===== src/rtl/ln_pkg.sv =====
// Shared definitions for the variance / inverse-square-root unit: widths, FSM encoding, seed table helper.
package ln_pkg;
    localparam int EX_W       = 16;
    localparam int EX2_W      = 32;
    localparam int ISQRT_W    = 16;
    localparam int ISQRT_FRAC = 15;
    localparam int LUT_DEPTH  = 64;
    localparam int LUT_IDX_W  = 6;
    localparam int M_W        = 8;   // mantissa in [1,4), Q2.6
    localparam int K_W        = 4;
    localparam int T_W        = 20;  // m*y^2 in Q.15, headroom above 3.0
    localparam logic [ISQRT_W-1:0] ISQRT_ONE = 16'h8000;

    typedef enum logic [2:0] {
        ST_IDLE = 3'd0,
        ST_WAIT = 3'd1,
        ST_VAR  = 3'd2,
        ST_NORM = 3'd3,
        ST_SEED = 3'd4,
        ST_NR   = 3'd5,
        ST_DONE = 3'd6
    } state_e;

    // Q1.15 of 1/sqrt((idx+0.5)/16) = floor(sqrt(2^35/(2*idx+1))), capped at 1.0
    function automatic logic [ISQRT_W-1:0] seed_calc(input int idx);
        logic [39:0] num;
        logic [39:0] trial;
        logic [17:0] root;
        num  = 40'h08_0000_0000 / 40'(2 * idx + 1);
        root = 18'd0;
        for (int b = 17; b >= 0; b--) begin
            trial = 40'(root | (18'd1 << b));
            trial = trial * trial;
            if (trial <= num) begin
                root = root | (18'd1 << b);
            end else begin
                root = root;
            end
        end
        if (root >= 18'h08000) begin
            return ISQRT_ONE;
        end else begin
            return root[15:0];
        end
    endfunction
endpackage


===== src/rtl/isqrt_seed_lut.sv =====
// Combinational Newton-Raphson seed: Q2.4 mantissa index -> Q1.15 1/sqrt at the bin centre.
module isqrt_seed_lut
    import ln_pkg::*;
(
    input  logic [LUT_IDX_W-1:0] i_idx,
    output logic [ISQRT_W-1:0]   o_seed
);
    logic [ISQRT_W-1:0] table_s [LUT_DEPTH];

    // Entries below 16 are unreachable for a normalised mantissa and clamp to 1.0
    for (genvar g = 0; g < LUT_DEPTH; g++) begin : g_tbl
        assign table_s[g] = seed_calc(g);
    end

    assign o_seed = table_s[i_idx];
endmodule


===== src/rtl/var_isqrt_unit.sv =====
// Variance E[x^2]-E[x]^2 and Q1.15 1/sqrt(var+1) via LUT seed plus Newton-Raphson.
// Define VAR_ISQRT_NR2_EN for two NR iterations (latency T+8) instead of one (T+6).
module var_isqrt_unit
    import ln_pkg::*;
(
    input  logic                     i_clk,
    input  logic                     i_rstn,
    input  logic                     i_Ex_valid,
    input  logic signed [EX_W-1:0]   i_Ex,
    input  logic                     i_Ex2_valid,
    input  logic [EX2_W-1:0]         i_Ex2,
    output logic                     o_done,
    output logic [EX2_W-1:0]         o_var,
    output logic [ISQRT_W-1:0]       o_isqrt,
    output logic                     o_busy,
    output logic                     o_drop
);
`ifdef VAR_ISQRT_NR2_EN
    localparam logic [1:0] NR_LAST = 2'd3;
`else
    localparam logic [1:0] NR_LAST = 2'd1;
`endif
    localparam logic [T_W-1:0] THREE_Q15 = 20'd98304;

    state_e                  state_q, state_d;
    logic                    ex_flag_q, ex_flag_d, ex2_flag_q, ex2_flag_d;
    logic signed [EX_W-1:0]  ex_q, ex_d;
    logic [EX2_W-1:0]        ex2_q, ex2_d, var_q, var_d;
    logic [M_W-1:0]          m_q, m_d;
    logic [K_W-1:0]          k_q, k_d;
    logic [ISQRT_W-1:0]      y_q, y_d;
    logic [T_W-1:0]          t_q, t_d;
    logic [1:0]              nr_cnt_q, nr_cnt_d;
    logic                    done_q, done_d, busy_q, busy_d, drop_q, drop_d;
    logic [EX2_W-1:0]        var_out_q, var_out_d;
    logic [ISQRT_W-1:0]      isqrt_q, isqrt_d;

    logic signed [31:0]      prod_s;
    logic [32:0]             v_ext_s;
    logic [31:0]             v_s;
    logic [K_W-1:0]          k_s;
    logic [M_W-1:0]          m_s;
    logic [ISQRT_W-1:0]      seed_s;
    logic [47:0]             ysq_s, tprod_s, ynew_wide_s;
    logic [T_W-1:0]          diff_s;
    logic [ISQRT_W-1:0]      ynew_s;

    isqrt_seed_lut u_seed (
        .i_idx  (m_q[M_W-1:2]),
        .o_seed (seed_s)
    );

    // Datapath arithmetic shared by VAR, NORM and NR
    always_comb begin
        prod_s  = ex_q * ex_q;
        v_ext_s = {1'b0, var_q} + 33'd1;
        v_s     = v_ext_s[32] ? 32'hFFFF_FFFF : v_ext_s[31:0];
        k_s     = 4'd0;
        for (int i = 0; i < 32; i++) begin
            if (v_s[i]) begin
                k_s = 4'(i / 2);
            end else begin
                k_s = k_s;
            end
        end
        m_s         = 8'({v_s, 6'b0} >> {k_s, 1'b0});
        ysq_s       = 48'(y_q) * 48'(y_q);
        tprod_s     = ysq_s * 48'(m_q);
        diff_s      = (t_q < THREE_Q15) ? (THREE_Q15 - t_q) : 20'd0;
        ynew_wide_s = 48'(y_q) * 48'(diff_s);
        // (3-t)/2 and the Q.30 -> Q.15 rescale fold into one shift of 16
        ynew_s      = (ynew_wide_s[47:16] > 32'h0000_8000) ? ISQRT_ONE : ynew_wide_s[31:16];
    end

    // Next-state, operand capture and registered-output computation
    always_comb begin
        state_d    = state_q;
        ex_flag_d  = ex_flag_q;
        ex2_flag_d = ex2_flag_q;
        ex_d       = ex_q;
        ex2_d      = ex2_q;
        var_d      = var_q;
        m_d        = m_q;
        k_d        = k_q;
        y_d        = y_q;
        t_d        = t_q;
        nr_cnt_d   = nr_cnt_q;
        case (state_q)
            ST_IDLE, ST_WAIT: begin
                if (i_Ex_valid) begin
                    ex_d      = i_Ex;
                    ex_flag_d = 1'b1;
                end else begin
                    ex_d = ex_q;
                end
                if (i_Ex2_valid) begin
                    ex2_d      = i_Ex2;
                    ex2_flag_d = 1'b1;
                end else begin
                    ex2_d = ex2_q;
                end
                if (ex_flag_q && ex2_flag_q) begin
                    state_d    = ST_VAR;
                    ex_flag_d  = 1'b0;
                    ex2_flag_d = 1'b0;
                end else if (i_Ex_valid || i_Ex2_valid) begin
                    state_d = ST_WAIT;
                end else begin
                    state_d = state_q;
                end
            end
            ST_VAR: begin
                var_d   = (32'(prod_s) > ex2_q) ? 32'd0 : (ex2_q - 32'(prod_s));
                state_d = ST_NORM;
            end
            ST_NORM: begin
                m_d     = m_s;
                k_d     = k_s;
                state_d = ST_SEED;
            end
            ST_SEED: begin
                y_d      = seed_s;
                nr_cnt_d = 2'd0;
                state_d  = ST_NR;
            end
            ST_NR: begin
                if (!nr_cnt_q[0]) begin
                    t_d = 20'(tprod_s >> 21);
                end else begin
                    y_d = ynew_s;
                end
                if (nr_cnt_q == NR_LAST) begin
                    state_d = ST_DONE;
                end else begin
                    nr_cnt_d = nr_cnt_q + 2'd1;
                end
            end
            ST_DONE: begin
                state_d = ST_IDLE;
            end
            default: begin
                state_d = ST_IDLE;
            end
        endcase
        busy_d    = !(state_d inside {ST_IDLE, ST_WAIT});
        drop_d    = !(state_q inside {ST_IDLE, ST_WAIT}) && (i_Ex_valid || i_Ex2_valid);
        done_d    = (state_d == ST_DONE);
        var_out_d = done_d ? var_q : 32'd0;
        isqrt_d   = done_d ? (y_d >> k_q) : 16'd0;
    end

    // State, operand latches, datapath and output registers
    always_ff @(posedge i_clk or negedge i_rstn) begin
        if (!i_rstn) begin
            state_q    <= ST_IDLE;
            ex_flag_q  <= 1'b0;
            ex2_flag_q <= 1'b0;
            ex_q       <= 16'sd0;
            ex2_q      <= 32'd0;
            var_q      <= 32'd0;
            m_q        <= 8'd0;
            k_q        <= 4'd0;
            y_q        <= 16'd0;
            t_q        <= 20'd0;
            nr_cnt_q   <= 2'd0;
            done_q     <= 1'b0;
            busy_q     <= 1'b0;
            drop_q     <= 1'b0;
            var_out_q  <= 32'd0;
            isqrt_q    <= 16'd0;
        end else begin
            state_q    <= state_d;
            ex_flag_q  <= ex_flag_d;
            ex2_flag_q <= ex2_flag_d;
            ex_q       <= ex_d;
            ex2_q      <= ex2_d;
            var_q      <= var_d;
            m_q        <= m_d;
            k_q        <= k_d;
            y_q        <= y_d;
            t_q        <= t_d;
            nr_cnt_q   <= nr_cnt_d;
            done_q     <= done_d;
            busy_q     <= busy_d;
            drop_q     <= drop_d;
            var_out_q  <= var_out_d;
            isqrt_q    <= isqrt_d;
        end
    end

    assign o_done  = done_q;
    assign o_var   = var_out_q;
    assign o_isqrt = isqrt_q;
    assign o_busy  = busy_q;
    assign o_drop  = drop_q;
endmodule

===== config.mk =====
export PLATFORM = ihp-sg13g2
export DESIGN_NAME = var_isqrt_unit
export DESIGN_NICKNAME = d
export VERILOG_FILES = /design/src/rtl/ln_pkg.sv /design/src/rtl/isqrt_seed_lut.sv /design/src/rtl/var_isqrt_unit.sv
export SDC_FILE = /design/constraint.sdc
export NUM_CORES = 2
export LEC_CHECK = 0
export ABC_AREA = 1
export BUFFER_PORTS_ARGS = -buffer_cell sg13g2_buf_4
export CAP_MARGIN = 20
export CORE_MARGIN = 22
export CORE_UTILIZATION = 45
export DETAILED_ROUTE_END_ITERATION = 12
export PLACE_DENSITY = 0.7
export SLEW_MARGIN = 10
export SYNTH_ARGS = -nofsm -noshare
export SYNTH_HDL_FRONTEND = slang
export SYNTH_HIERARCHICAL = 1
export SYNTH_SLANG_ARGS = --single-unit

===== constraint.sdc =====
create_clock -name i_clk -period 7.1 [get_ports i_clk]
set_input_delay 0.71 -clock i_clk [delete_from_list [all_inputs] [get_ports i_clk]]
set_output_delay 0.71 -clock i_clk [all_outputs]
set_load 0.1 [all_outputs]

* Word-level counts from Yosys, hierarchy flattened
Memory sizes are Yosys's and may differ from the RTL's.
Index checks and enable logic that the tools add are counted.
** Operators by class
- $add $sub $neg :: 4
- Multiply operators :: 4
- $lt $le $gt $ge :: 4
- Equal/unequal tests :: 9
- Shift-type cells :: 2
- Muxes and demuxes :: 50
- Bitwise logic cells :: 2
- Reduce and logical (&&, ||, !) cells :: 19
** Operator list (count)
- 4-bit two-way mux :: 27
- 32-bit two-way mux :: 3
- 16-bit two-way mux :: 5
- 16-bit by 16-bit multiplier with 32-bit output :: 2
- 32-bit by 8-bit multiplier with 40-bit output :: 1
- 38-bit by 5-bit >> shifter with 8-bit output :: 1
- 16-bit by 20-bit multiplier with 36-bit output :: 1
- 32-bit by 1-bit adder with 33-bit output (second input constant) :: 1
- 32-bit greater-than comparator :: 1
- 16-bit case mux with 2 select lines :: 1
- 32-bit subtractor :: 1
- 20-bit by 16-bit greater-than comparator with 1-bit output (second input constant) :: 1
- 20-bit two-way mux :: 1
- 17-bit by 19-bit subtractor with 20-bit output (first input constant) :: 1
- 19-bit by 17-bit less-than comparator with 1-bit output (second input constant) :: 1
- 16-bit by 4-bit >> shifter with 16-bit output :: 1
- 3-bit case mux with 5 select lines :: 1
- 2-bit AND reduction :: 6
- 2-bit nonzero test :: 5
- 3-bit equality test (second input constant) :: 3
- 3-bit two-way mux :: 3
- 7-bit greater-or-equal comparator (second input constant) :: 1
- 6-bit NOT with 7-bit output :: 1
- 3-bit by 1-bit equality test with 1-bit output (second input constant) :: 2
- 13 further kinds :: 23
** Storage, ports and cells
- Bits in registers :: 185
- ROM bits :: 1024
- Output and inout bits :: 51
- Memories :: 1
** Memories
- (no name shown) :: words 64, width 16, read ports 1, clocked after memory_dff 0, wr ports 0, RTL line isqrt_seed_lut.sv:15 : assign o_seed = table_s[i_idx];

* Logic depth before layout (Yosys ltp)
- Depth after elaboration :: 33
- Gate-level depth with buffers :: 76
- Gate-level depth less buffers :: 70

* Hierarchy
The synthesis kept the hierarchy.
** By module, submodules not included
- var_isqrt_unit :: instances 1, cells an instance 9256, area an instance 94910.9 um^2, sequential area each 9062.9 um^2
- isqrt_seed_lut :: instances 1, cells an instance 176, area an instance 1578.5 um^2, sequential area each 0.0 um^2

* Worst setup path before layout
No wires, ideal clock.
- Kind :: register -> register
- Start point :: reg y_q[8]
- End point :: reg t_q[15]
- Setup time :: 0.121 ns
- Arrival :: 4.878 ns
- Required time :: 6.979 ns
- Setup slack :: 2.101 ns
- Cell stages (with the launch flop) :: 72
- Buffers on the path :: 15
- Cell sequence :: dfrbpq_1 > buf_16 > nand2_2 > buf_8 > inv_4 > nand2_2 > nand3_1 > buf_4 > and2_1 > buf_4 > inv_4 > a21oi_1 > inv_1 > nand3_1 > buf_8 > nand2_2 > xor2_1 > xnor2_1 > (+36 left out) > and2_2 > nand3b_1 > buf_4 > nand2_2 > nor2_2 > nand2_1 > nand2_2 > nand2_1 > nand2_1 > nand2_1 > nand2_2 > nand2_2 > nand2_2 > nand2_2 > nand2_1 > nand2_2 > nand2_2 > a21oi_2
** On the way
- Word-level cells in the longest chain between the ends :: 2
** RTL lines
- from (decl) :: RTL line var_isqrt_unit.sv:31 : logic [ISQRT_W-1:0] y_q, y_d;
- from (signal assigned) :: RTL line var_isqrt_unit.sv:180 : y_q <= y_d;
- 16-bit by 16-bit multiplier with 32-bit output :: RTL line var_isqrt_unit.sv:67 : ysq_s = 48'(y_q) * 48'(y_q);
- 32-bit by 8-bit multiplier with 40-bit output :: RTL line var_isqrt_unit.sv:68 : tprod_s = ysq_s * 48'(m_q);
- to (signal assigned) :: RTL line var_isqrt_unit.sv:181 : t_q <= t_d;
- to (decl) :: RTL line var_isqrt_unit.sv:32 : logic [T_W-1:0] t_q, t_d;
No other way between the ends.
A chain may end at the register's enable or synchronous reset.

* Worst setup path after layout
- Start point :: reg t_q[1]
- End point :: reg isqrt_q[2] (netlist: o_isqrt[2])
** On the way
- Word-level cells in the longest chain between the ends :: 9
- Elaborated cells between the ends (all ways) :: 10
- Classes of those cells :: 1 x add/sub; 1 x mul; 2 x order compare; 1 x shift; 5 x mux
** RTL lines
- 17-bit by 19-bit subtractor with 20-bit output or 19-bit by 17-bit less-than comparator with 1-bit output (tied branches) :: RTL line var_isqrt_unit.sv:69 : diff_s = (t_q < THREE_Q15) ? (THREE_Q15 - t_q) : 20'd0;
- 20-bit two-way mux * :: RTL line var_isqrt_unit.sv:69
- 16-bit by 20-bit multiplier with 36-bit output * :: RTL line var_isqrt_unit.sv:70 : ynew_wide_s = 48'(y_q) * 48'(diff_s);
- 20-bit by 16-bit greater-than comparator with 1-bit output :: RTL line var_isqrt_unit.sv:72 : ynew_s = (ynew_wide_s[47:16] > 32'h0000_8000) ? ISQRT_ONE : ynew_wide_s[31:16];
- 16-bit two-way mux * :: RTL line var_isqrt_unit.sv:72
- 16-bit two-way mux * :: RTL line var_isqrt_unit.sv:127 : if (!nr_cnt_q[0]) begin
- 16-bit case mux with 2 select lines * :: RTL line var_isqrt_unit.sv:88 : case (state_q)
- net y_d[7] :: RTL line var_isqrt_unit.sv:31
- 16-bit by 4-bit >> shifter with 16-bit output * :: RTL line var_isqrt_unit.sv:149 : isqrt_d = done_d ? (y_d >> k_q) : 16'd0;
- 16-bit two-way mux * :: RTL line var_isqrt_unit.sv:149
- net isqrt_d[2] :: RTL line var_isqrt_unit.sv:36 : logic [ISQRT_W-1:0] isqrt_q, isqrt_d;
- to (signal assigned) :: RTL line var_isqrt_unit.sv:187 : isqrt_q <= isqrt_d;
- to (decl) :: RTL line var_isqrt_unit.sv:36
The timed path passes the listed nets; every way through them passes the cells marked *.

==> impl_results.md <==
* XOR/XNOR Fraction of Synth Area at between 15 and 20%
* Clock root buffer: buf_16
* Chip width at 507 um
* Violated checks: fanout limit
* RSZ-0062 raised after global routing: no
* Post-synth top area share at 14.6%
* Worst setup EP type: flip-flop
* Initial antenna violation count at 0
* CTS Hold Buffers Added at 0
* Yosys Warn Count at 4
* First-pass GRT wire length at 336000 um
* Via density at 6.04
* IO buf count at about 100
* Vias at 56400
* Largest net degree at the start of global routing at 17
* Max-fanout violation count at 1
* Total Wirelength at 217000 um
* Critical Path Start Type: flip-flop
* Syn_nets at 9484
* CP max FO at 8
* Post-CTS Resized at 0
* Sequential share of the synthesized area at 9.39%
* H-tree depth at 5
* Avg Synthesized Cell Area at 10.2 sq um
* Min cycle time layout at between 6 and 7 ns
* Slew Limit Fails at 0
* Final Hold Vio Count at 0
* DRT Pass-1 Iters at 7
* IO Pins at 103
* Slew @ Worst Pin at 0.846 ns
* Outcome: complete, but fails checks
* RR Startpoint: t_q[1]$_DFFE_PN0P_
* Flop-to-flop setup slack at between 0.8 and 0.9 ns
* # fillers at approximately 14000
* CP max stage delay at 0.40 ns
* Cell mode on critical path: xor2_1
* Core Rows at 122
* CTS tree: built
* Setup TNS at 0 ns
* Initial Utilization at 45.2%
* Worst Setup SP: t_q[1]$_DFFE_PN0P_
* Tap Count at 0
* Core footprint at 213000 sq um
* Simple-gate share of the synthesized area at 45.7%
* Top FF cell, synth: dfrbpq_1
* Synthesized flop and latch total at 185
* Mux contribution to synthesized area at 0.301%
* Crit path capture: o_isqrt[2]$_DFF_PN0_
* # Post-CTS Setup Buffers at 0
* Final clock period utilization by the worst path at 88.5%
* RR Endpoint: o_isqrt[2]$_DFF_PN0_
* CTS buffer count at 49
* Worst skew pair latency at 0.33 ns
* Worst Path Arrival at 6.46 ns
* DP HPWL at 187000 um
* Commonest cells in the synthesized netlist: nand2_1, inv_1, nor2_1, nand3_1, xnor2_1
* Clock slew at reported path FFs at 0.02 ns
* Die footprint at 257000 sq um
* Overflow after GRT at 0
* Sink Count at 185
* Mapped Area at between 90000 and 100000 sq um
* Synth top area cells: nand2_1, xnor2_1, dfrbpq_1
* Gate count after technology mapping at about 9400
* Antenna diode count at 0
* Top-count cell post-synth: nand2_1
* Post-synth top area cell: nand2_1
* Die Span Y at roughly 500 um
* Nets at 9392
* Req. time, crit path at approximately 7.3 ns
* Clk buf depth at 3
* Post-synthesis compound-gate area fraction at 11.0%
* Worst slew margin at between 60% and 70%
* Worst hold path type: flip-flop to flip-flop
* Ratio of cells with drive above 1 in the final layout at 11.0%
* Critical-path top delay cell: nor2_1
* Final ANT Viol Nets at 0
* Synth cell types at 38
* Max frequency at 0.159 GHz
* Vias in the first global route at 52900
* Final setup skew at 0.0281 ns
* Final GP Congestion at 0.553
* Max-cap violations at 0
* WS Path Type: flip-flop to flip-flop
* # DRC at 0
* GRT Total Usage at 10.6%
* Largest family of logic cells by synthesized area: simple AND/OR/NAND/NOR gates
* Cells on worst reg2reg path at 49
* Avg WL per Cell at 23.3 um
* Initial DRC count at 3317
* Setup Viol. Count Final at 0
* Area delta synth->final at -1.85%
[placed cells by master (no fill, tap or decap), drive strengths merged, types with 8 or more instances in the layout]
cell type,synthesis,final
nor4,8,8
o21ai,274,274
mux2,16,16
nand2,2469,2469
nand3b,38,38
nor3,75,75
nor2,1099,1099
a21oi,583,583
nand4,23,23
a22oi,108,108
xnor2,753,753
nand3,815,815
dfrbpq,185,185
inv,1083,1090
buf,547,453
nand2b,292,292
xor2,529,529
and2,173,173
a21o,103,103
nor2b,237,237
or2,13,13
[routing by layer]
metal	GRT usage (%)	up-vias	routed length, um
Metal1	-	29100	-
Metal2	25.8	25100	108000
Metal3	16.9	2223	94100
Metal4	0.500	38	15000
Metal5	0	-	345
[per-stage QoR]
stage               hold WS (ns)  setup WS (ns)  instances  utilization, %  area (sq um)
floorplan                  0.254           2.10       9432               -         96500
global placement           0.268           1.10       9289            43.3         92400
detailed placement         0.268           1.02       9289            43.3         92400
CTS                        0.275          0.999       9345            44.4         94700
global route               0.305          0.259       9345            44.4         94700
finish                     0.278          0.819       9345            44.4         94700
[worst max-delay path: cells and delay by family, from the launching register on]
kind,cells,cell delay (ns)
AND/OR/NAND/NOR,34,3.67
XOR/XNOR,10,1.57
buffers and inverters,5,0.62
flip-flops,1,0.25
[cell families (layout without fill, tap and decap cells)]
family	Yosys count	after routing
AND/OR/NAND/NOR	5247	5247
buffers and inverters	1630	1543
XOR/XNOR	1282	1282
AO/OA/AOI/OAI	1072	1072
flip-flops	185	185
multiplexers	16	16
[cell type report]
cell class	count	area, sq um	share of cell area (%)
multi-input cells	7617	73600	77.7
flip-flops and latches	185	9060	9.57
inverters	1083	6160	6.50
repair buffers	404	3670	3.88
clock buffers	49	2220	2.35
clock inverters	7	38.1	0.0402
[worst min path at each step]
stage / start / to / slack (ns) / cells past startpoint
2_1_floorplan: nr_cnt_q[1]$_DFFE_PN0P_ / nr_cnt_q[1]$_DFFE_PN0P_ / 0.25 / 2
3_3_place_gp: nr_cnt_q[1]$_DFFE_PN0P_ / nr_cnt_q[1]$_DFFE_PN0P_ / 0.27 / 2
3_5_place_dp: nr_cnt_q[1]$_DFFE_PN0P_ / nr_cnt_q[1]$_DFFE_PN0P_ / 0.27 / 2
4_1_cts: nr_cnt_q[1]$_DFFE_PN0P_ / nr_cnt_q[1]$_DFFE_PN0P_ / 0.28 / 2
5_1_grt: nr_cnt_q[1]$_DFFE_PN0P_ / nr_cnt_q[1]$_DFFE_PN0P_ / 0.31 / 2
6_report: nr_cnt_q[1]$_DFFE_PN0P_ / nr_cnt_q[1]$_DFFE_PN0P_ / 0.28 / 2
[registers in the layout, indices dropped and copies added (netlist names)]
| register | count |
|---|---|
| o_var | 32 |
| ex2_q | 32 |
| o_busy | 1 |
| o_isqrt | 16 |
| state_q | 3 |
| ex2_flag_q | 1 |
| m_q | 8 |
| ex_flag_q | 1 |
| t_q | 19 |
| k_q | 4 |
| ex_q | 16 |
| y_q | 16 |
| nr_cnt_q | 2 |
| o_done | 1 |
| var_q | 32 |
| o_drop | 1 |
Power is not shown: default switching activity piles up to over one toggle a cycle in this logic, so the estimate is an artifact.
